This run uses the ASAP7 PDK with modified .lib files. The gates' delay, capacitance and power values were changed, so the results differ from those of the original ASAP7. The other PDK files (.lef, .gds, wire RC) are unchanged.

**src/rtl/dram_wr_arbiter.sv**
```systemverilog
// Two-requester round-robin arbiter that serializes whole write bursts onto one DRAM data/command port pair.
// Optional burst statistics counters are built only when DWARB_STATS_EN is defined.
module dram_wr_arbiter (
  input  logic        clk,
  input  logic        rst,
  input  logic [1:0]  s_ctrl_valid,
  input  logic [79:0] s_ctrl,
  output logic [1:0]  s_ctrl_ready,
  input  logic [1:0]  s_data_valid,
  input  logic [71:0] s_data,
  output logic [1:0]  s_data_ready,
  output logic [35:0] data_in,
  output logic        data_we,
  input  logic        dn_data_ready,
  output logic [39:0] ctrl_in,
  output logic        ctrl_we,
  input  logic        dn_ctrl_ready,
  output logic [1:0]  grant,
  output logic        busy,
  output logic [15:0] stat_bursts0,
  output logic [15:0] stat_bursts1
);
  typedef enum logic [1:0] {IDLE, DATA, CTRL, DONE} state_t;

  state_t      state;
  logic        last_grant;
  logic [39:0] cmd;
  logic [8:0]  cnt;
  logic        win;
  logic [39:0] win_cmd;
  logic [35:0] word;
  logic        beat;

  // On a tie the requester that did not own the previous burst wins
  assign win     = (&s_ctrl_valid) ? ~last_grant : s_ctrl_valid[1];
  assign win_cmd = win ? s_ctrl[79:40] : s_ctrl[39:0];
  assign word    = grant[1] ? s_data[71:36] : s_data[35:0];

  // Pop strobes are gated by rst so every output reads 0 the instant reset rises
  assign s_ctrl_ready = (!rst && state == IDLE && |s_ctrl_valid) ? (win ? 2'b10 : 2'b01) : 2'b00;
  assign s_data_ready = (!rst && state == DATA && dn_data_ready) ? grant : 2'b00;
  assign beat         = |(s_data_ready & s_data_valid);
  assign busy         = (state != IDLE);

  always_ff @(posedge clk or posedge rst) begin
    if (rst) begin
      state      <= IDLE;
      last_grant <= 1'b1;
      grant      <= 2'b00;
      cmd        <= '0;
      cnt        <= '0;
      data_in    <= '0;
      data_we    <= 1'b0;
      ctrl_in    <= '0;
      ctrl_we    <= 1'b0;
    end else begin
      data_we <= 1'b0;
      ctrl_we <= 1'b0;
      case (state)
        IDLE: if (|s_ctrl_valid) begin
          cmd   <= win_cmd;
          // len==0 encodes a 256-word burst
          cnt   <= {win_cmd[39:32] == 8'd0, win_cmd[39:32]};
          grant <= win ? 2'b10 : 2'b01;
          state <= DATA;
        end
        DATA: if (beat) begin
          data_in <= word;
          data_we <= 1'b1;
          cnt     <= cnt - 9'd1;
          if (cnt == 9'd1) state <= CTRL;
        end
        CTRL: if (dn_ctrl_ready) begin
          ctrl_in <= cmd;
          ctrl_we <= 1'b1;
          state   <= DONE;
        end
        DONE: begin
          last_grant <= grant[1];
          grant      <= 2'b00;
          state      <= IDLE;
        end
        default: state <= IDLE;
      endcase
    end
  end

`ifdef DWARB_STATS_EN
  always_ff @(posedge clk or posedge rst) begin
    if (rst) begin
      stat_bursts0 <= '0;
      stat_bursts1 <= '0;
    end else if (state == DONE) begin
      if (grant[0] && stat_bursts0 != 16'hFFFF) stat_bursts0 <= stat_bursts0 + 16'd1;
      if (grant[1] && stat_bursts1 != 16'hFFFF) stat_bursts1 <= stat_bursts1 + 16'd1;
    end
  end
`else
  assign stat_bursts0 = 16'h0000;
  assign stat_bursts1 = 16'h0000;
`endif

endmodule

```
**config.mk**
```make
export PLATFORM = asap7
export DESIGN_NAME = dram_wr_arbiter
export DESIGN_NICKNAME = d
export VERILOG_FILES = /design/src/rtl/dram_wr_arbiter.sv
export SDC_FILE = /design/constraint.sdc
export NUM_CORES = 1
export LEC_CHECK = 0
export BUFFER_PORTS_ARGS = -buffer_cell BUFx4_ASAP7_75t_R
export CORE_MARGIN = 1.2
export CORE_UTILIZATION = 45
export CORNER = TC
export CTS_CLUSTER_SIZE = 12
export DETAILED_ROUTE_END_ITERATION = 7
export PLACE_DENSITY = 0.76
export SLEW_MARGIN = 40
export SYNTH_ARGS = -nofsm -noshare
export SYNTH_HDL_FRONTEND = slang
export SYNTH_SLANG_ARGS = --single-unit
export TC_NLDM_LIB_FILES = /design/modified/asap7sc7p5t_AO_RVT_TT_nldm_211120.lib /design/modified/asap7sc7p5t_INVBUF_RVT_TT_nldm_220122.lib /design/modified/asap7sc7p5t_OA_RVT_TT_nldm_211120.lib /design/modified/asap7sc7p5t_SIMPLE_RVT_TT_nldm_211120.lib /design/modified/asap7sc7p5t_SEQ_RVT_TT_nldm_220123.lib
```
**constraint.sdc**
```tcl
# times in ps, capacitances in fF
create_clock -name clk -period 893 [get_ports clk]
set_input_delay 133.95 -clock clk [delete_from_list [all_inputs] [get_ports clk]]
set_output_delay 133.95 -clock clk [all_outputs]
set_load 5 [all_outputs]
```
**asap7_excerpts/config.mk**
```make
# Excerpt of asap7/config.mk
# The design's config.mk overrides what is set with ?=.
export DONT_USE_CELLS          = *x1p*_ASAP7* *xp*_ASAP7*
export DONT_USE_CELLS          += SDF* ICG*
export MIN_ROUTING_LAYER       ?= M2
export MIN_CLK_ROUTING_LAYER   ?= M4
export MAX_ROUTING_LAYER       ?= M7
```
**asap7_excerpts/tech.lef**
```lef
# Excerpt of asap7/lef/asap7_tech_1x_201209.lef
LAYER M2
  TYPE ROUTING ;
  DIRECTION HORIZONTAL ;
  WIDTH 0.018 ;
  PITCH 0.045 0.036 ;
END M2
LAYER M3
  TYPE ROUTING ;
  DIRECTION VERTICAL ;
  PITCH 0.036 ;
  WIDTH 0.018 ;
END M3
LAYER M4
  TYPE ROUTING ;
  DIRECTION HORIZONTAL ;
  PITCH 0.048 ;
  WIDTH 0.024 ;
END M4
LAYER M5
  TYPE ROUTING ;
  DIRECTION VERTICAL ;
  PITCH 0.048 ;
  WIDTH 0.024 ;
END M5
LAYER M6
  TYPE ROUTING ;
  DIRECTION HORIZONTAL ;
  PITCH 0.064 ;
  WIDTH 0.032 ;
END M6
LAYER M7
  TYPE ROUTING ;
  DIRECTION VERTICAL ;
  PITCH 0.064 ;
  WIDTH 0.032 ;
  TYPE ROUTING ;
  DIRECTION VERTICAL ;
END M7
# Excerpt of asap7/lef/asap7sc7p5t_28_R_1x_220121a.lef
SITE asap7sc7p5t
  CLASS CORE ;
  SIZE 0.054 BY 0.270 ;
END asap7sc7p5t
```
**asap7_excerpts/setRC.tcl**
```tcl
# Excerpt of asap7/setRC.tcl
# Resistance in kohm and capacitance in fF, per um of wire. Final timing uses extracted values instead.
set_layer_rc -layer M2 -resistance 4.62311E-02 -capacitance 1.84542E-01
set_layer_rc -layer M3 -resistance 3.63251E-02 -capacitance 1.53955E-01
set_layer_rc -layer M4 -resistance 2.03083E-02 -capacitance 1.89434E-01
set_layer_rc -layer M5 -resistance 1.93005E-02 -capacitance 1.71593E-01
set_layer_rc -layer M6 -resistance 1.18619E-02 -capacitance 1.76146E-01
set_layer_rc -layer M7 -resistance 1.25311E-02 -capacitance 1.47030E-01
set_wire_rc -signal -resistance 3.23151E-02 -capacitance 1.73323E-01
set_wire_rc -clock -resistance 5.13971E-02 -capacitance 1.44549E-01
```
**asap7_excerpts/modified/cells.lib**
```liberty
/* modified .lib (not the original values) */
/* Excerpt of the modified library that the flow read. It holds, for a selection of cell families,
   the type with the most total area after synthesis of the first run. Some cells of the worst setup
   path after layout of the first run are included. Delay tables are given for some arcs of that
   path, cut to the rows and columns near its slews and loads. Of an arc's conditions, only those
   that set its delay on the path are kept. The other tables are samples, cut to their first index
   points. All files have the units and conditions of the first. Everything else is left out. */
/* /design/modified/asap7sc7p5t_AO_RVT_TT_nldm_211120.lib (modified) */
library (asap7sc7p5t_AO_RVT_TT_nldm_211120) {
  delay_model : table_lookup;
  capacitive_load_unit (1,ff);
  leakage_power_unit : "1pW";
  time_unit : "1ps";
  voltage_unit : "1V";
  input_threshold_pct_fall : 50;
  input_threshold_pct_rise : 50;
  nom_voltage : 0.7;
  output_threshold_pct_fall : 50;
  output_threshold_pct_rise : 50;
  slew_lower_threshold_pct_fall : 10;
  slew_lower_threshold_pct_rise : 10;
  slew_upper_threshold_pct_fall : 90;
  slew_upper_threshold_pct_rise : 90;
  lu_table_template (delay_template_7x7_x1) {
    variable_1 : input_net_transition;
    variable_2 : total_output_net_capacitance;
  }
  power_lut_template (power_template_7x7_x1) {
    variable_1 : input_transition_time;
    variable_2 : total_output_net_capacitance;
  }
  cell (AO222x2_ASAP7_75t_R) {
    area : 0.17496;
    leakage_power () {
      value : 219.456;
    }
    pin (Y) {
      direction : output;
      function : "(A1 * A2) + (B1 * B2) + (C1 * C2)";
      internal_power () {
        related_pin : "C2";
        when : "(!A1 * !A2 * !B1 * !B2 * C1)";
        rise_power (power_template_7x7_x1) {
          index_1 ("5, 10");
          index_2 ("1.44, 2.88, 5.76");
          values ( \
            "0.21469, 0.223976, 0.234574", \
            "0.21202, 0.220877, 0.231281" \
          );
        }
      }
    }
    pin (A1) {
      direction : input;
      capacitance : 0.482204;
    }
    pin (A2) {
      direction : input;
      capacitance : 0.452906;
    }
    pin (B1) {
      direction : input;
      capacitance : 0.47907;
    }
    pin (B2) {
      direction : input;
      capacitance : 0.43916;
    }
    pin (C1) {
      direction : input;
      capacitance : 0.518447;
    }
    pin (C2) {
      direction : input;
      capacitance : 0.480293;
    }
  }
  cell (AOI22x1_ASAP7_75t_R) {
    area : 0.1458;
    pin (Y) {
      direction : output;
      function : "(!A1 * !B1) + (!A1 * !B2) + (!A2 * !B1) + (!A2 * !B2)";
      timing () {
        related_pin : "B2";
        timing_sense : negative_unate;
        timing_type : combinational;
        when : "(!A1 * !A2 * B1)";
        cell_fall (delay_template_7x7_x1) {
          index_1 ("80, 160");
          index_2 ("0.72, 1.44");
          values ( \
            "40.3048, 47.4241", \
            "52.343, 62.0201" \
          );
        }
      }
    }
    pin (A1) {
      direction : input;
      capacitance : 0.9427;
    }
    pin (A2) {
      direction : input;
      capacitance : 1.06081;
    }
    pin (B1) {
      direction : input;
      capacitance : 0.86016;
    }
    pin (B2) {
      direction : input;
      capacitance : 0.986788;
    }
  }
}
/* /design/modified/asap7sc7p5t_INVBUF_RVT_TT_nldm_220122.lib (modified) */
library (asap7sc7p5t_INVBUF_RVT_TT_nldm_211120) {
  lu_table_template (delay_template_7x7_x1) {
    variable_1 : input_net_transition;
    variable_2 : total_output_net_capacitance;
  }
  cell (BUFx2_ASAP7_75t_R) {
    area : 0.0729;
    leakage_power () {
      value : 186.904;
    }
    pin (Y) {
      direction : output;
      function : "A";
    }
    pin (A) {
      direction : input;
      capacitance : 0.427423;
    }
  }
  cell (BUFx3_ASAP7_75t_R) {
    area : 0.08748;
    pin (Y) {
      direction : output;
      function : "A";
      timing () {
        related_pin : "A";
        timing_sense : positive_unate;
        timing_type : combinational;
        cell_rise (delay_template_7x7_x1) {
          index_1 ("40, 80");
          index_2 ("11.52, 23.04, 46.08");
          values ( \
            "57.526, 79.4775, 122.945", \
            "67.8717, 89.8641, 133.431" \
          );
        }
      }
    }
    pin (A) {
      direction : input;
      capacitance : 0.503672;
    }
  }
  cell (INVx1_ASAP7_75t_R) {
    area : 0.04374;
    leakage_power () {
      value : 40.4155;
    }
    pin (Y) {
      direction : output;
      function : "!A";
    }
    pin (A) {
      direction : input;
      capacitance : 0.644725;
    }
  }
  cell (INVx3_ASAP7_75t_R) {
    area : 0.0729;
    pin (Y) {
      direction : output;
      function : "!A";
      timing () {
        related_pin : "A";
        timing_sense : negative_unate;
        timing_type : combinational;
        cell_rise (delay_template_7x7_x1) {
          index_1 ("80, 160");
          index_2 ("11.52, 23.04, 46.08");
          values ( \
            "66.2199, 93.9897, 139.674", \
            "90.7004, 129.479, 185.594" \
          );
        }
      }
    }
    pin (A) {
      direction : input;
      capacitance : 1.83753;
    }
  }
}
/* /design/modified/asap7sc7p5t_OA_RVT_TT_nldm_211120.lib (modified) */
library (asap7sc7p5t_OA_RVT_TT_nldm_211120) {
  lu_table_template (delay_template_7x7_x1) {
    variable_1 : input_net_transition;
    variable_2 : total_output_net_capacitance;
  }
  power_lut_template (power_template_7x7_x1) {
    variable_1 : input_transition_time;
    variable_2 : total_output_net_capacitance;
  }
  cell (OA21x2_ASAP7_75t_R) {
    area : 0.10206;
    leakage_power () {
      value : 270.289;
    }
    pin (Y) {
      direction : output;
      function : "(A1 * B) + (A2 * B)";
      timing () {
        related_pin : "A1";
        timing_sense : positive_unate;
        timing_type : combinational;
        cell_rise (delay_template_7x7_x1) {
          index_1 ("5, 10, 20");
          index_2 ("1.44, 2.88, 5.76");
          values ( \
            "36.8111, 43.2472, 54.4182", \
            "39.4653, 45.8971, 57.0542", \
            "45.2424, 51.5765, 62.7533" \
          );
        }
      }
      internal_power () {
        related_pin : "B";
        when : "(!A1 * A2)";
        rise_power (power_template_7x7_x1) {
          index_1 ("5, 10, 20");
          index_2 ("1.44, 2.88");
          values ( \
            "0.135589, 0.142142", \
            "0.132699, 0.139053", \
            "0.129432, 0.132374" \
          );
        }
      }
    }
    pin (A1) {
      direction : input;
      capacitance : 0.593512;
    }
    pin (A2) {
      direction : input;
      capacitance : 0.625833;
    }
    pin (B) {
      direction : input;
      capacitance : 0.61274;
    }
  }
}
/* /design/modified/asap7sc7p5t_SIMPLE_RVT_TT_nldm_211120.lib (modified) */
library (asap7sc7p5t_SIMPLE_RVT_TT_nldm_211120) {
  lu_table_template (delay_template_7x7_x1) {
    variable_1 : input_net_transition;
    variable_2 : total_output_net_capacitance;
  }
  cell (AND2x2_ASAP7_75t_R) {
    area : 0.08748;
    leakage_power () {
      value : 148.288;
    }
    pin (Y) {
      direction : output;
      function : "(A * B)";
    }
    pin (A) {
      direction : input;
      capacitance : 0.391494;
    }
    pin (B) {
      direction : input;
      capacitance : 0.426321;
    }
  }
  cell (AND4x1_ASAP7_75t_R) {
    area : 0.10206;
    pin (Y) {
      direction : output;
      function : "(A * B * C * D)";
      timing () {
        related_pin : "B";
        timing_sense : positive_unate;
        timing_type : combinational;
        cell_rise (delay_template_7x7_x1) {
          index_1 ("80, 160, 320");
          index_2 ("1.44, 2.88");
          values ( \
            "86.6442, 100.158", \
            "104.009, 117.595", \
            "129.947, 144.071" \
          );
        }
      }
    }
    pin (A) {
      direction : input;
      capacitance : 0.481642;
    }
    pin (B) {
      direction : input;
      capacitance : 0.447542;
    }
    pin (C) {
      direction : input;
      capacitance : 0.444936;
    }
    pin (D) {
      direction : input;
      capacitance : 0.459901;
    }
  }
  cell (NAND2x1_ASAP7_75t_R) {
    area : 0.08748;
    leakage_power () {
      value : 109.483;
    }
    pin (Y) {
      direction : output;
      function : "(!A) + (!B)";
      timing () {
        related_pin : "A";
        timing_sense : negative_unate;
        timing_type : combinational;
        cell_rise (delay_template_7x7_x1) {
          index_1 ("5, 10, 20");
          index_2 ("0.72, 1.44, 2.88");
          values ( \
            "12.245, 15.7427, 22.5649", \
            "14.2691, 17.8817, 24.6811", \
            "18.5858, 22.1303, 29.014" \
          );
        }
      }
    }
    pin (A) {
      direction : input;
      capacitance : 1.00008;
    }
    pin (B) {
      direction : input;
      capacitance : 1.00023;
    }
  }
  cell (NOR2x1_ASAP7_75t_R) {
    area : 0.08748;
    leakage_power () {
      value : 67.2915;
    }
    pin (Y) {
      direction : output;
      function : "(!A * !B)";
      timing () {
        related_pin : "B";
        timing_sense : negative_unate;
        timing_type : combinational;
        cell_rise (delay_template_7x7_x1) {
          index_1 ("40, 80, 160");
          index_2 ("0.72, 1.44, 2.88");
          values ( \
            "28.2161, 36.745, 50.1491", \
            "35.8205, 47.4444, 65.3414", \
            "45.4792, 60.9867, 85.3423" \
          );
        }
      }
    }
    pin (A) {
      direction : input;
      capacitance : 0.841142;
    }
    pin (B) {
      direction : input;
      capacitance : 0.854431;
    }
  }
  cell (OR3x1_ASAP7_75t_R) {
    area : 0.08748;
    leakage_power () {
      value : 157.071;
    }
    pin (Y) {
      direction : output;
      function : "(A) + (B) + (C)";
      timing () {
        related_pin : "A";
        timing_sense : positive_unate;
        timing_type : combinational;
        cell_rise (delay_template_7x7_x1) {
          index_1 ("5, 10, 20");
          index_2 ("0.72, 1.44");
          values ( \
            "18.6266, 22.911", \
            "20.9726, 25.2489", \
            "24.9976, 29.2842" \
          );
        }
      }
    }
    pin (A) {
      direction : input;
      capacitance : 0.544188;
    }
    pin (B) {
      direction : input;
      capacitance : 0.508817;
    }
    pin (C) {
      direction : input;
      capacitance : 0.50908;
    }
  }
  cell (TIEHIx1_ASAP7_75t_R) {
    area : 0.04374;
    leakage_power () {
      value : 0.73654;
    }
    pin (H) {
      direction : output;
      function : "1";
    }
  }
}
/* /design/modified/asap7sc7p5t_SEQ_RVT_TT_nldm_220123.lib (modified) */
library (asap7sc7p5t_SEQ_RVT_TT_nldm_220123) {
  lu_table_template (delay_template_7x7) {
    variable_1 : input_net_transition;
    variable_2 : total_output_net_capacitance;
  }
  power_lut_template (passive_power_template_7x1) {
    variable_1 : input_transition_time;
  }
  cell (DFFASRHQNx1_ASAP7_75t_R) {
    area : 0.37908;
    leakage_power () {
      value : 320.296;
    }
    pin (QN) {
      direction : output;
      function : "IQN";
      timing () {
        related_pin : "CLK";
        timing_sense : non_unate;
        timing_type : rising_edge;
        cell_fall (delay_template_7x7) {
          index_1 ("5, 10, 20");
          index_2 ("0.72, 1.44, 2.88");
          values ( \
            "60.6869, 67.4343, 77.9707", \
            "62.6722, 69.4352, 79.9767", \
            "66.5668, 73.3316, 83.8752" \
          );
        }
      }
    }
    pin (CLK) {
      direction : input;
      capacitance : 0.379577;
      internal_power () {
        when : "(!D * !RESETN * !SETN * !QN)";
        rise_power (passive_power_template_7x1) {
          index_1 ("5, 10, 20");
          values ( \
            "0.208271, 0.206004, 0.202198" \
          );
        }
      }
    }
    pin (D) {
      direction : input;
      capacitance : 0.460577;
    }
    pin (RESETN) {
      direction : input;
      capacitance : 0.606628;
    }
    pin (SETN) {
      direction : input;
      capacitance : 0.885149;
    }
    ff (IQN,IQNN) {
      clear : "!SETN";
      clocked_on : "CLK";
      next_state : "!D";
      preset : "!RESETN";
    }
  }
}
```
The following results are with the modified .lib, not the original.
* Word level (Yosys, flattened, before mapping)
Index checks and enable logic that the tools add are counted.
** Cells by class
- $add $sub $neg :: 1
- Equality and inequality tests :: 8
- Multiplexer cells :: 20
- Bitwise operators :: 2
- Reduce and logical (&&, ||, !) cells :: 19
** Operators by type and width (count)
- $mux W40 :: 1
- $mux W36 :: 1
- $mux W9 :: 2
- $pmux W9 S2 :: 1
- $mux W2 :: 8
- $reduce_and A2 Y1 :: 5
- $eq A9 B1 Y1 const B :: 1
- $sub A9 B1 Y9 const B :: 1
- $logic_not A8 Y1 :: 1
- $pmux W2 S4 :: 1
- $reduce_bool A2 Y1 :: 3
- $mux W1 :: 5
- $eq A2 B2 Y1 const B :: 2
- $logic_and A1 B1 Y1 :: 4
- $ne A2 B1 Y1 const B :: 2
- $ne A2 B2 Y1 const B :: 2
- $pmux W2 S2 :: 1
- $reduce_and A4 Y1 :: 1
- $reduce_or A2 Y1 :: 2
- $reduce_and A3 Y1 :: 1
- $and A2 B2 Y2 :: 1
- $eq A2 B1 Y1 const B :: 1
- $logic_not A2 Y1 :: 1
- $logic_not A1 Y1 :: 1
- $not A1 Y1 :: 1
** Word-level totals
- Bits in registers :: 132
- Bits of input ports :: 160
- Output and inout bits :: 117
- Word-level logic and storage cells :: 59

* Longest topological paths before layout
Gate-level depths: netlist of the first run.
- Depth after elaboration :: 8
- Gate-level depth with buffers :: 7
- Gate-level depth less buffers :: 5

* Least setup slack after synthesis of the first run
Ideal clock, no wire load.
- Path kind :: input -> output
- From :: input rst
- To :: output s_ctrl_ready[0]
- Arrival time :: 885.2 ps
- Data required time :: 759.0 ps
- Setup slack :: -126.1 ps
- Stages :: 2
- Buffers on the path :: 0
- Cells stage by stage :: INVx1 AND3x1
** Between the ends
- Word-level cells in the longest chain between the ends :: 4
** RTL lines
- start: declaration :: RTL line 5 : input logic rst,
- $logic_not A1 Y1 (no source line)
- $logic_and A1 B1 Y1 (2 in series) :: RTL line 40 : assign s_ctrl_ready = (!rst && state == IDLE && |s_ctrl_valid) ? (win ? 2'b10 : 2'b01) : 2'b00;
- $mux W2 :: RTL line 40
- end: declaration :: RTL line 8 : output logic [1:0] s_ctrl_ready,
Every way passes these cells.

* Worst setup path after layout of the first run
- From :: register grant[1]
- To :: register state[1]
** Between the ends
- Word-level cells in the longest chain between the ends :: 5
** RTL lines
- start: declaration :: RTL line 18 : output logic [1:0] grant,
- start signal: assignment :: RTL line 64 : grant <= win ? 2'b10 : 2'b01;
- $mux W2 :: RTL line 41 : assign s_data_ready = (!rst && state == DATA && dn_data_ready) ? grant : 2'b00;
- $and A2 B2 Y2 :: RTL line 42 : assign beat = |(s_data_ready & s_data_valid);
- $reduce_or A2 Y1 :: RTL line 42
- $ne A2 B2 Y1 (no source line)
- $reduce_and A4 Y1 (no source line)
- end signal: assignment :: RTL line 47 : state <= IDLE;
- end signal: assignment :: RTL line 65 : state <= DATA;
- end signal: assignment :: RTL line 71 : if (cnt == 9'd1) state <= CTRL;
- end: declaration :: RTL line 25 : state_t state;
Every way passes these cells.
A chain may end at the register's enable or synchronous reset.

* Use of the excerpt's cells after synthesis of the first run
** Instances and area
- DFFASRHQNx1 :: count 132, total area 50.039 um^2
- OA21x2 :: count 86, total area 8.777 um^2
- AO222x2 :: count 32, total area 5.599 um^2
- INVx1 :: count 123, total area 5.380 um^2
- BUFx2 :: count 65, total area 4.738 um^2
- NAND2x1 :: count 49, total area 4.287 um^2
- AND2x2 :: count 44, total area 3.849 um^2
- OR3x1 :: count 39, total area 3.412 um^2
- BUFx3 :: count 9, total area 0.787 um^2
- AOI22x1 :: count 5, total area 0.729 um^2
- NOR2x1 :: count 6, total area 0.525 um^2
- AND4x1 :: count 3, total area 0.306 um^2
- INVx3 :: count 1, total area 0.073 um^2
- TIEHIx1 :: count 1, total area 0.044 um^2
- types not in the excerpt (20) :: count 110, total area 11.474 um^2
- all cells :: count 705, total area 100.019 um^2

* Slew, load and delay along the final worst setup path of the first run
With extracted wires. A load is pins plus wire; the timer also models wire resistance, so a delay can differ from the table's value at that load.
** Start of the path
- Path kind :: register -> register
- Launch clock arrival :: 113.0 ps
** Arcs
- DFFASRHQNx1 :: arc CLK to QN, edge in and out rise to fall, input wire delay 0.0 ps, input transition 19.7 ps, fanout 1, load capacitance 0.52 fF, cell delay 64.5 ps, output arrival 177.5 ps
- BUFx3 :: arc A to Y, edge in and out fall to fall, input wire delay 0.0 ps, input transition 22.0 ps, fanout 40, load capacitance 23.85 fF, cell delay 66.0 ps, output arrival 243.6 ps
- INVx3 :: arc A to Y, edge in and out fall to rise, input wire delay 7.9 ps, input transition 93.3 ps, fanout 38, load capacitance 23.88 fF, cell delay 99.5 ps, output arrival 350.9 ps
- AOI22x1 :: arc B2 to Y, edge in and out rise to fall, input wire delay 3.9 ps, input transition 135.7 ps, fanout 1, load capacitance 0.65 fF, cell delay 47.9 ps, output arrival 402.7 ps
- BUFx3 :: arc A to Y, edge in and out fall to fall, input wire delay 0.1 ps, input transition 59.1 ps, fanout 39, load capacitance 26.61 fF, cell delay 82.1 ps, output arrival 484.8 ps
- NOR2x1 :: arc B to Y, edge in and out fall to rise, input wire delay 3.6 ps, input transition 104.3 ps, fanout 1, load capacitance 0.52 fF, cell delay 35.2 ps, output arrival 523.7 ps
- BUFx3 :: arc A to Y, edge in and out rise to rise, input wire delay 0.0 ps, input transition 45.9 ps, fanout 38, load capacitance 30.86 fF, cell delay 91.6 ps, output arrival 615.3 ps
- AND4x1 :: arc B to Y, edge in and out rise to rise, input wire delay 1.4 ps, input transition 145.9 ps, fanout 2, load capacitance 1.95 fF, cell delay 105.7 ps, output arrival 722.3 ps
- AO21x1 :: arc B to Y, edge in and out rise to rise, input wire delay 0.2 ps, input transition 51.8 ps, fanout 1, load capacitance 0.53 fF, cell delay 39.9 ps, output arrival 762.4 ps
** At the end point
- Arrival time :: 762.4 ps
- Data required time :: 988.0 ps
- Setup slack :: 225.6 ps

The following results are with the modified .lib, not the original.
==> metrics.md, run 1 <==
| Metric | Value |
|---|---|
| M2 wire length | just over 800 microns |
| Mapped cell area | 100 sq um |
| Worst EP arrival | 762 ps |
| Final setup TNS | 0 ps |
| Die area | ~300 sq um |
| IO Count | between 200 and 300 |
| Row Count | between 50 and 60 |
| Setup bufs post-CTS | 0 |
| R2r worst-path depth | 8 |
| Mapped Avg Cell Area | 0.142 sq um |
| Worst path depth | 8 |
| Chip height | 17.3 microns |
| Grt ovf | 0 |
| # resized after CTS | 0 |
| Later-pin clock latency in the skew report | 115 ps |
| Synthesis warning total | 1 |
| Crit path from | grant[1] |
| Net Sw Frac | 31.4% |
| Post-DR wirelength/cell | roughly 2.1 microns |
| Cell-internal power | 0.271 mW |
| Maxcap violations | 0 |
| H-tree levels | 4 |
| WS Path Type | register to register |
| Prevailing post-synth register cell | DFFASRHQNx1 |
| Worst reg-to-reg setup slack | 226 ps |
| CP max FO | 40 |
| Worst setup path endpoint | state[1] |
| Clock share of power | between 40 and 50% |
| Fmax | ~1.5 GHz |
| Leakage | between 100 and 150 nW |
| Multi-input logic area | ~38 sq um |
| First-pass GRT wire length | between 3000 and 4000 microns |
| Inserted Diodes | 0 |
| Sequential cell area fraction in the yosys report | ~50% |
| Final Hold Fails | 0 |
| Post-DP HPWL | approximately 1900 microns |
| Period minus WS final | roughly 670 ps |
| WHS | 62.7 ps |
| FF-to-FF End | state[1] |
| Most frequent cells in the layout | BUFx4, DFFASRHQNx1, TIEHIx1 |
| Worst r2r src | grant[1] |
| Initial DRT Pass Iterations | 4 |
| Max incr delay on CP | around 110 ps |
| Commonest non-fill, non-tap cell in the layout | BUFx4 |
| Post-synth top area cell | DFFASRHQNx1 |
| Worst slew pin tran | 179 ps |
| # DRC | 0 |
| Pre-CTS WS | between 150 and 200 ps |
| Vias in the first global route | about 7,400 |
| Total GRT Usage | 9.86% |
| #FFs+latches synth | around 130 |
| Setup crit end kind | register |
| Top delay family on crit path | buffers and inverters |
| TritonCTS clock tree | done |
| CTS buffer count | 17 |
| Final period util | between 70% and 80% |
| Outcome | complete, no violations |
| WL M3 | 1130 microns |
| Clk root buf | BUFx4 |
| P&R area growth vs syn | 36.8% |
| Clk pin slew, worst setup/hold paths | around 20 ps |
| Worst vdd ir | between 1 and 1.5 mV |
| CP max-delay cell | AND4x1 |
| Post-DRT Antenna Nets | 0 |
| Synth area leaders | DFFASRHQNx1, OA21x2, AO222x2 |
| Drt initial violations | roughly 220 |
| PortBufs | roughly 240 |
| Nets | between 1,000 and 1,500 |
| Most common cell on crit path | BUFx3 |
| DIE WIDTH | ~17 microns |
| Final core occ | between 60% and 70% |
| Worst Path Buf+Inv | 4 |
| WL M4 | ~250 microns |
| CTS sink count | approximately 130 |
| Logic pwr share | between 20 and 30% |
| Fin area | ~140 sq um |
| Initial Util | a little under half |
| Yosys top cell area share | 50.0% |
| Rel. slew slack | between 40% and 50% |
| Max Root-Sink Buffers | 2 |
| Core Box Area | 217 sq um |
| Drt total wl | around 2400 microns |
| Final worst setup slack | 226 ps |
| Min-Delay Path Class | input pin to asynchronous set/reset pin |
| Slew Limit Fails | 0 |
| Largest net degree at the start of global routing | 85 |
| Cell Pwr Density | 2890 mW/mm^2 |
| Register Area | 50.0 sq um |
| Post-DP Area | between 100 and 150 sq um |
| Layout cell share with drive strength beyond 1 | 44.7% |
| Seq pwr share | a little under a third |
| Crit path required time | between 900 and 1000 ps |
| Routability cong. | 0.547 |
| Routed vias/inst | approximately 6.5 |
| Sw Pwr | ~0.12 mW |
| Asr flop ratio synth | 100% |
| Layout Cells excl Fill | 1,189 |
| RSZ-0062 raised after global routing | false |
| Setup Viol. Count Final | 0 |
| Cell Chain, Critical Path | BUFx3 -> INVx3 -> AOI22x1 -> BUFx3 -> NOR2x1 -> BUFx3 -> AND4x1 -> AO21x1 |
| Final total power | between 0.3 and 0.4 mW |
| Mapped Cells | between 700 and 800 |
| Cells after DPL | between 1,000 and 1,500 |
| Fill cells | between 1,000 and 1,500 |
| CP startpoint kind | register |
| Hold buffers post-CTS | 0 |
| Via count | 7,723 |
| Worst clock skew | between 7 and 8 ps |
| Count of cell types in the netlist | 34 |
-- power groups by stage --
stage	combinational, mW	clock, mW	sequential (mW)
6_report	0.107	0.164	0.125
5_1_grt	0.112	0.171	0.126
4_1_cts	0.107	0.166	0.125
3_5_place_dp	0.107	0	0.128
3_3_place_gp	0.105	0	0.128
2_1_floorplan	0.0703	0	0.125
-- flip-flops by register name, indices dropped and copies added (netlist names) --
name and cells:
grant 2, data_in 36, cnt 9, last_grant 1, ctrl_we 1, data_we 1, cmd 40, state 2
ctrl_in 40
-- area by class of cell --
| cell class | count | share of cell area [%] |
|---|---|---|
| repair buffers | 263 | 20.5 |
| clock buffers | 22 | 3.06 |
| clock inverters | 10 | 0.533 |
| tie cells | 164 | 5.24 |
| multi-input cells | 364 | 27.6 |
| well taps | 108 | 2.30 |
| inverters | 126 | 4.16 |
| flip-flops and latches | 132 | 36.6 |
-- Yosys cell counts, types with 3 or more instances --
master	count
BUFx6f	6
AOI22x1	5
AO21x1	49
BUFx2	65
AND2x4	3
OA211x2	9
DFFASRHQNx1	132
OR3x1	39
OR2x2	3
NOR2x1	6
NAND2x1	49
AND4x1	3
OAI21x1	6
AND3x1	6
AOI21x1	9
AO222x2	32
AND2x2	44
INVx1	123
OA21x2	86
OAI22x1	3
BUFx3	9
-- layer usage --
metal	GRT usage (%)	vias to the layer above	part of all wire [%]
M7	0	-	0
M5	5.46	2	9.5
M6	0	0	0
M3	18.4	561	46
M4	3.41	217	10
M1	-	2867	-
M2	21.7	4076	34
-- how the worst min path moves through the flow --
stage               startpoint  endpoint  slack [ps]  cells past startpoint
finish                     rst  grant[0]          63                      2
global route               rst  grant[0]          62                      2
CTS                        rst  grant[0]          67                      2
detailed placement      cnt[6]    cnt[6]          89                      1
global placement        cnt[6]    cnt[6]          87                      1
floorplan               cnt[6]    cnt[6]          82                      1
-- worst reg2reg max path: cells and delay by family (launching register included) --
family | cells | stage delay [ps]
DFF | 1 | 65
and+or+nand+nor | 2 | 146
buffers and inverters | 4 | 347
AOI/OAI and AO/OA | 2 | 92
-- logic make-up (layout without fill, tap and decap cells) --
logic type | after synthesis | in the layout | synth area share, %
AO/OA/AOI/OAI | 204 | 204 | 23.2
AND/OR/NAND/NOR | 160 | 160 | 14.6
flip-flops | 132 | 132 | 50.0
other | 2 | 164 | 0.0875
buffers and inverters | 207 | 421 | 12.1
(Power assumes the default switching activity.)
==> run 2, diff against run 1 <==
--- a/config.mk
+++ b/config.mk
@@ -11,7 +11,7 @@
 export CORNER = TC
 export CTS_CLUSTER_SIZE = 12
 export DETAILED_ROUTE_END_ITERATION = 7
-export PLACE_DENSITY = 0.76
+export PLACE_DENSITY = 0.73
 export SLEW_MARGIN = 40
 export SYNTH_ARGS = -nofsm -noshare
 export SYNTH_HDL_FRONTEND = slang
==> constraint.sdc (replaced) <==
# times in ps, capacitances in fF
create_clock -name clk -period 680 [get_ports clk]
set_input_delay 102 -clock clk [delete_from_list [all_inputs] [get_ports clk]]
set_output_delay 102 -clock clk [all_outputs]
set_load 5 [all_outputs]
The following results are with the modified .lib, not the original.
==> metrics.md, run 2 (same netlist as run 1, synthesis figures left out) <==
| Metric | Value |
|---|---|
| Slew Limit Fails | 0 (unchanged) |
| Worst slew pin tran | 182 ps (+2.76 ps) |
| Drt initial violations | 156 (-28%) |
| CP startpoint kind | register |
| Worst EP arrival | 470 ps (-293 ps) |
| Cell Chain, Critical Path | OAI21x1 -> AND3x1 -> BUFx4 |
| CTS buffer count | 17 (unchanged) |
| # resized after CTS | 0 (unchanged) |
| Rel. slew slack | 43.1% (-0.86 points) |
| TritonCTS clock tree | done |
| Post-DP HPWL | 1880 microns (+1.1%) |
| P&R area growth vs syn | 36.1% |
| Final worst setup slack | 108 ps (-117 ps) |
| Post-DP Area | 130 sq um (-0.36%) |
| Total GRT Usage | 9.82% (-0.040 points) |
| Commonest non-fill, non-tap cell in the layout | BUFx4 |
| Nets | 1,227 (-0.081%) |
| Seq pwr share | 31.0% (-0.5 points) |
| Clk pin slew, worst setup/hold paths | 21 ps (about the same) |
| RSZ-0062 raised after global routing | false |
| WL M3 | 1100 microns (-2.7%) |
| M2 wire length | 857 microns (+3.6%) |
| Min-Delay Path Class | input pin to asynchronous set/reset pin |
| Clock share of power | 42.4% (+1.0 points) |
| WS Path Type | register to primary output |
| Worst vdd ir | 1.48 mV (+9.8%) |
| Final Hold Fails | 0 (unchanged) |
| Logic pwr share | 26.6% (-0.5 points) |
| Period minus WS final | 572 ps |
| Maxcap violations | 0 (unchanged) |
| First-pass GRT wire length | 3760 microns (-1.2%) |
| Worst Path Buf+Inv | 1 (-3) |
| Hold buffers post-CTS | 0 (unchanged) |
| Setup bufs post-CTS | 0 (unchanged) |
| Post-DR wirelength/cell | 2.06 microns (+0.41%) |
| Inserted Diodes | 0 (unchanged) |
| H-tree levels | 4 (unchanged) |
| Setup crit end kind | primary output |
| Cell-internal power | 0.357 mW (+31%) |
| Clk root buf | BUFx4 |
| Row Count | 54 (unchanged) |
| Routability cong. | 0.555 (+1.4%) |
| IO Count | 277 (unchanged) |
| Routed vias/inst | 6.55 (+0.80%) |
| Max incr delay on CP | 123 ps (+18 ps) |
| # DRC | 0 (unchanged) |
| Crit path required time | 578 ps (-410 ps) |
| Via count | 7,778 (+0.71%) |
| CP max FO | 12 (-70%) |
| CTS sink count | 132 (unchanged) |
| Sw Pwr | 0.172 mW (+38%) |
| Drt total wl | 2450 microns (+0.33%) |
| Final period util | between 80% and 90% |
| Fmax | ~1.7 GHz |
| Vias in the first global route | 7,186 (-2.3%) |
| CP max-delay cell | OAI21x1 |
| Layout cell share with drive strength beyond 1 | 44.6% (-0.051 points) |
| Max Root-Sink Buffers | 2 (unchanged) |
| Cell Pwr Density | 3880 mW/mm^2 (+34%) |
| Leakage | 139 nW (-2.5%) |
| Initial DRT Pass Iterations | 4 (unchanged) |
| WL M4 | 255 microns (+1.2%) |
| Top delay family on crit path | compound AO/OA/AOI/OAI gates |
| Final total power | 0.528 mW (+33%) |
| Chip height | 17.3 microns (unchanged) |
| Core Box Area | 217 sq um (unchanged) |
| Worst clock skew | 7.32 ps (-0.288 ps) |
| Most frequent cells in the layout | BUFx4, DFFASRHQNx1, TIEHIx1 |
| Net Sw Frac | 32.5% (+1.0 points) |
| Final setup TNS | 0 ps (unchanged) |
| Grt ovf | 0 (unchanged) |
| Setup Viol. Count Final | 0 (unchanged) |
| DIE WIDTH | 17.3 microns (unchanged) |
| PortBufs | 244 (unchanged) |
| Die area | 300 sq um (unchanged) |
| Largest net degree at the start of global routing | 87 (+2.4%) |
| Pre-CTS WS | 164 ps (-26.8 ps) |
| Outcome | complete, no violations |
| Fin area | 136 sq um (-0.50%) |
| Post-DRT Antenna Nets | 0 (unchanged) |
| Later-pin clock latency in the skew report | 115 ps (about the same) |
| Fill cells | 1,199 (-1.5%) |
| Largest regs | cmd: 40 flops, ctrl_in: 40 flops, data_in: 36 flops |
| Initial Util | 46.2% (unchanged) |
## run 2: power groups by stage
stage               registers, mW  clock network, mW  logic, mW
finish                      0.164              0.224      0.140
global route                0.165              0.235      0.147
CTS                         0.164              0.227      0.140
detailed placement          0.168                  0      0.139
global placement            0.167                  0      0.139
floorplan                   0.164                  0     0.0923
## run 2: layout make-up
class                           instances  area, sq um  area share (%)
Inverter                              126         5.67            4.17
Clock inverter                         12         1.08           0.792
Sequential cell                       132         50.0            36.7
Multi-Input combinational cell        364         37.8            27.8
Tie cell                              164         7.17            5.27
Timing Repair Buffer                  262         27.2            20.0
Tap cell                              108         3.15            2.31
Clock buffer                           20         4.04            2.97
## run 2: worst paths after layout
kind / start / endpoint / slack [ps] / cells past startpoint
setup / recovery: last_grant / s_ctrl_ready[0] / 108 / 3
hold / removal: rst / state[0] / 32 / 2
setup reg to reg: state[1] / cnt[4] / 183 / 8
hold reg to reg: cmd[19] / ctrl_in[19] / 85 / 2
max in group asynchronous: rst / cmd[16] / 459 / 4
min in group clk: s_ctrl[25] / cmd[25] / 44 / 2
## run 2: metal layers
| layer | vias to the layer above | part of all wire [%] | track usage [%] |
|---|---|---|---|
| M7 | - | 0 | 0 |
| M6 | 0 | 0 | 0 |
| M5 | 0 | 9.7 | 6.09 |
| M4 | 209 | 10 | 3.26 |
| M3 | 567 | 45 | 17.6 |
| M2 | 4137 | 35 | 21.9 |
| M1 | 2865 | - | - |
## run 2: stage by stage
stage | utilization, % | std cells | hold WS (ps)
6_report | 62.9 | 1188 | 32.3
5_1_grt | 62.9 | 1188 | 28.3
4_1_cts | 62.6 | 1186 | 31.4
3_5_place_dp | 60.2 | 1154 | 88.5
3_3_place_gp | 59.9 | 1147 | 88.1
2_1_floorplan | - | 867 | 82.0
==> run 3, diff against run 2 <==
--- a/config.mk
+++ b/config.mk
@@ -11,7 +11,7 @@
 export CORNER = TC
 export CTS_CLUSTER_SIZE = 12
 export DETAILED_ROUTE_END_ITERATION = 7
-export PLACE_DENSITY = 0.73
+export PLACE_DENSITY = 0.76
 export SLEW_MARGIN = 40
 export SYNTH_ARGS = -nofsm -noshare
 export SYNTH_HDL_FRONTEND = slang
==> constraint.sdc (replaced) <==
# times in ps, capacitances in fF
create_clock -name clk -period 472 [get_ports clk]
set_input_delay 70.8 -clock clk [delete_from_list [all_inputs] [get_ports clk]]
set_output_delay 70.8 -clock clk [all_outputs]
set_load 5 [all_outputs]
The following results are with the modified .lib, not the original.
==> metrics.md, run 3 (same netlist as run 1, synthesis figures left out) <==
| Metric | Value |
|---|---|
| CP startpoint kind | register |
| Setup Viol. Count Final | 0 (unchanged) |
| Routed vias/inst | 6.55 (about the same) |
| Setup crit end kind | primary output |
| Grt ovf | 0 (unchanged) |
| Initial Util | 46.2% (unchanged) |
| WHS | 12.0 ps (-20.3 ps) |
| Cell Pwr Density | 5640 mW/mm^2 (+45%) |
| Rel. slew slack | 49.4% (+6.3 points) |
| Chip height | 17.3 microns (unchanged) |
| Post-DRT Antenna Nets | 0 (unchanged) |
| Drt total wl | 2510 microns (+2.4%) |
| Worst clock skew | 8.24 ps (+0.925 ps) |
| # DRC | 0 (unchanged) |
| H-tree levels | 4 (unchanged) |
| Die area | 300 sq um (unchanged) |
| DIE WIDTH | 17.3 microns (unchanged) |
| Via count | 7,823 (+0.58%) |
| WS Path Type | register to primary output |
| Largest regs | cmd: 40 flops, ctrl_in: 40 flops, data_in: 36 flops |
| Crit path required time | 401 ps (-177 ps) |
| Max Root-Sink Buffers | 2 (unchanged) |
| Routability cong. | 0.564 (+1.6%) |
| Period minus WS final | 458 ps |
| CTS sink count | 132 (unchanged) |
| Worst vdd ir | 2.20 mV (+48%) |
| IO Count | 277 (unchanged) |
| CTS buffer count | 17 (unchanged) |
| Cell Chain, Critical Path | AND2x4 -> OA21x2 -> AND3x1 -> BUFx6f |
| Top delay family on crit path | simple AND/OR/NAND/NOR gates |
| Layout Cells excl Fill | 1,195 (+0.59%) |
| Fill cells | 1,157 (-3.5%) |
| Worst Path Buf+Inv | 1 (unchanged) |
| Pre-CTS WS | 42.2 ps (-122 ps) |
| Leakage | 142 nW (+2.0%) |
| Layout cell share with drive strength beyond 1 | 45.0% (+0.36 points) |
| Core Box Area | 217 sq um (unchanged) |
| Worst EP arrival | 387 ps (-83 ps) |
| P&R area growth vs syn | 37.0% |
| Max incr delay on CP | 81 ps (-43 ps) |
| WL M4 | 264 microns (+3.5%) |
| Initial DRT Pass Iterations | 4 (unchanged) |
| CP max FO | 4 (-8) |
| Worst slew pin tran | 162 ps (-20.1 ps) |
| Outcome | complete, no violations |
| Cells after DPL | 1,155 (+0.087%) |
| Maxcap violations | 0 (unchanged) |
| Fmax | approximately 2.2 GHz |
| Inserted Diodes | 0 (unchanged) |
| Later-pin clock latency in the skew report | 116 ps (about the same) |
| Largest net degree at the start of global routing | 93 (+6.9%) |
| Slew Limit Fails | 0 (unchanged) |
| Register Area | 50.0 sq um (unchanged) |
| Total GRT Usage | 9.98% (+0.16 points) |
| Post-DR wirelength/cell | 2.10 microns (+1.8%) |
| Most frequent cells in the layout | BUFx4, DFFASRHQNx1, TIEHIx1 |
| Nets | 1,234 (+0.57%) |
| Commonest non-fill, non-tap cell in the layout | BUFx4 |
| Multi-input logic area | 37.8 sq um (unchanged) |
| Post-DP HPWL | 1890 microns (+0.43%) |
| TritonCTS clock tree | done |
| Drt initial violations | 137 (-12%) |
| PortBufs | 244 (unchanged) |
| Min-Delay Path Class | input pin to register |
| WL M3 | 1160 microns (+5.4%) |
| First-pass GRT wire length | 3820 microns (+1.7%) |
| M2 wire length | 859 microns (+0.23%) |
| Clk root buf | BUFx4 |
| CP max-delay cell | DFFASRHQNx1 |
| Clk pin slew, worst setup/hold paths | 22 ps (about the same) |
| Row Count | 54 (unchanged) |
| Final period util | between 90% and 100% |
| Final worst setup slack | 14.1 ps (-94.0 ps) |
| Final Hold Fails | 0 (unchanged) |
| Vias in the first global route | 7,293 (+1.5%) |
## run 3: changes by cell type in the layout (fill, tap and decap cells not counted), moves of 2 or more
cell / previous run / this run
BUFx2: 0 / 2
BUFx3: 11 / 16
BUFx4: 245 / 243
BUFx6f: 4 / 7
INVx2: 4 / 7
INVx5: 2 / 0
## run 3: final cells by class
type	count	area share, %
sequential	132	36.5
multi-input combinational	364	27.6
timing repair buffer	269	20.4
tie	164	5.23
inverter	126	4.14
clock buffer	21	3.23
tap	108	2.30
clock inverter	11	0.617
## run 3: routing by layer
metal	up-vias	track usage, %
M1	2880	-
M3	579	18.7
M7	-	0
M4	218	3.80
M5	2	5.50
M6	2	0
M2	4142	21.5
## run 3: worst paths after layout
kind | slack, ps | endpoint | depth (start not counted) | start
min in group asynchronous | 27 | state[0] | 4 | rst
min reg2reg | 85 | ctrl_in[34] | 2 | cmd[34]
max | 14 | s_ctrl_ready[0] | 4 | state[1]
min | 12 | cmd[27] | 2 | s_ctrl[27]
max reg2reg | 33 | cnt[7] | 7 | state[1]
max in group asynchronous | 297 | ctrl_in[8] | 6 | rst
## run 3: per-stage QoR
| stage | TNS [ps] | utilization [%] | instance area [sq um] | power [mW] |
|---|---|---|---|---|
| after CTS | 0 | 62.9 | 136 | 0.774 |
| after floorplan | 0 | - | 107 | 0.369 |
| after global routing | -0.858 | 63.3 | 137 | 0.797 |
| final | 0 | 63.3 | 137 | 0.772 |
| after global placement | 0 | 60.3 | 131 | 0.441 |
| after detailed placement | 0 | 60.3 | 131 | 0.443 |
## run 3: power breakdown
group / internal [mW] / switching (mW) / leakage [nW] / total (mW)
clock: 0.209 / 0.124 / 9.86 / 0.333
combinational: 0.101 / 0.102 / 106 / 0.203
sequential: 0.221 / 0.0154 / 25.5 / 0.236
total: 0.530 / 0.242 / 142 / 0.772
## run 3: repair_timing
action / 4_1_cts / 5_1_grt
pin swaps: 0 / 1
hold buffers: 0 / 1
endpoints found under the setup margin: 2 / 2
resized for setup: 0 / 3
setup buffers: 4 / 1
hold endpoints to repair: 0 / 16
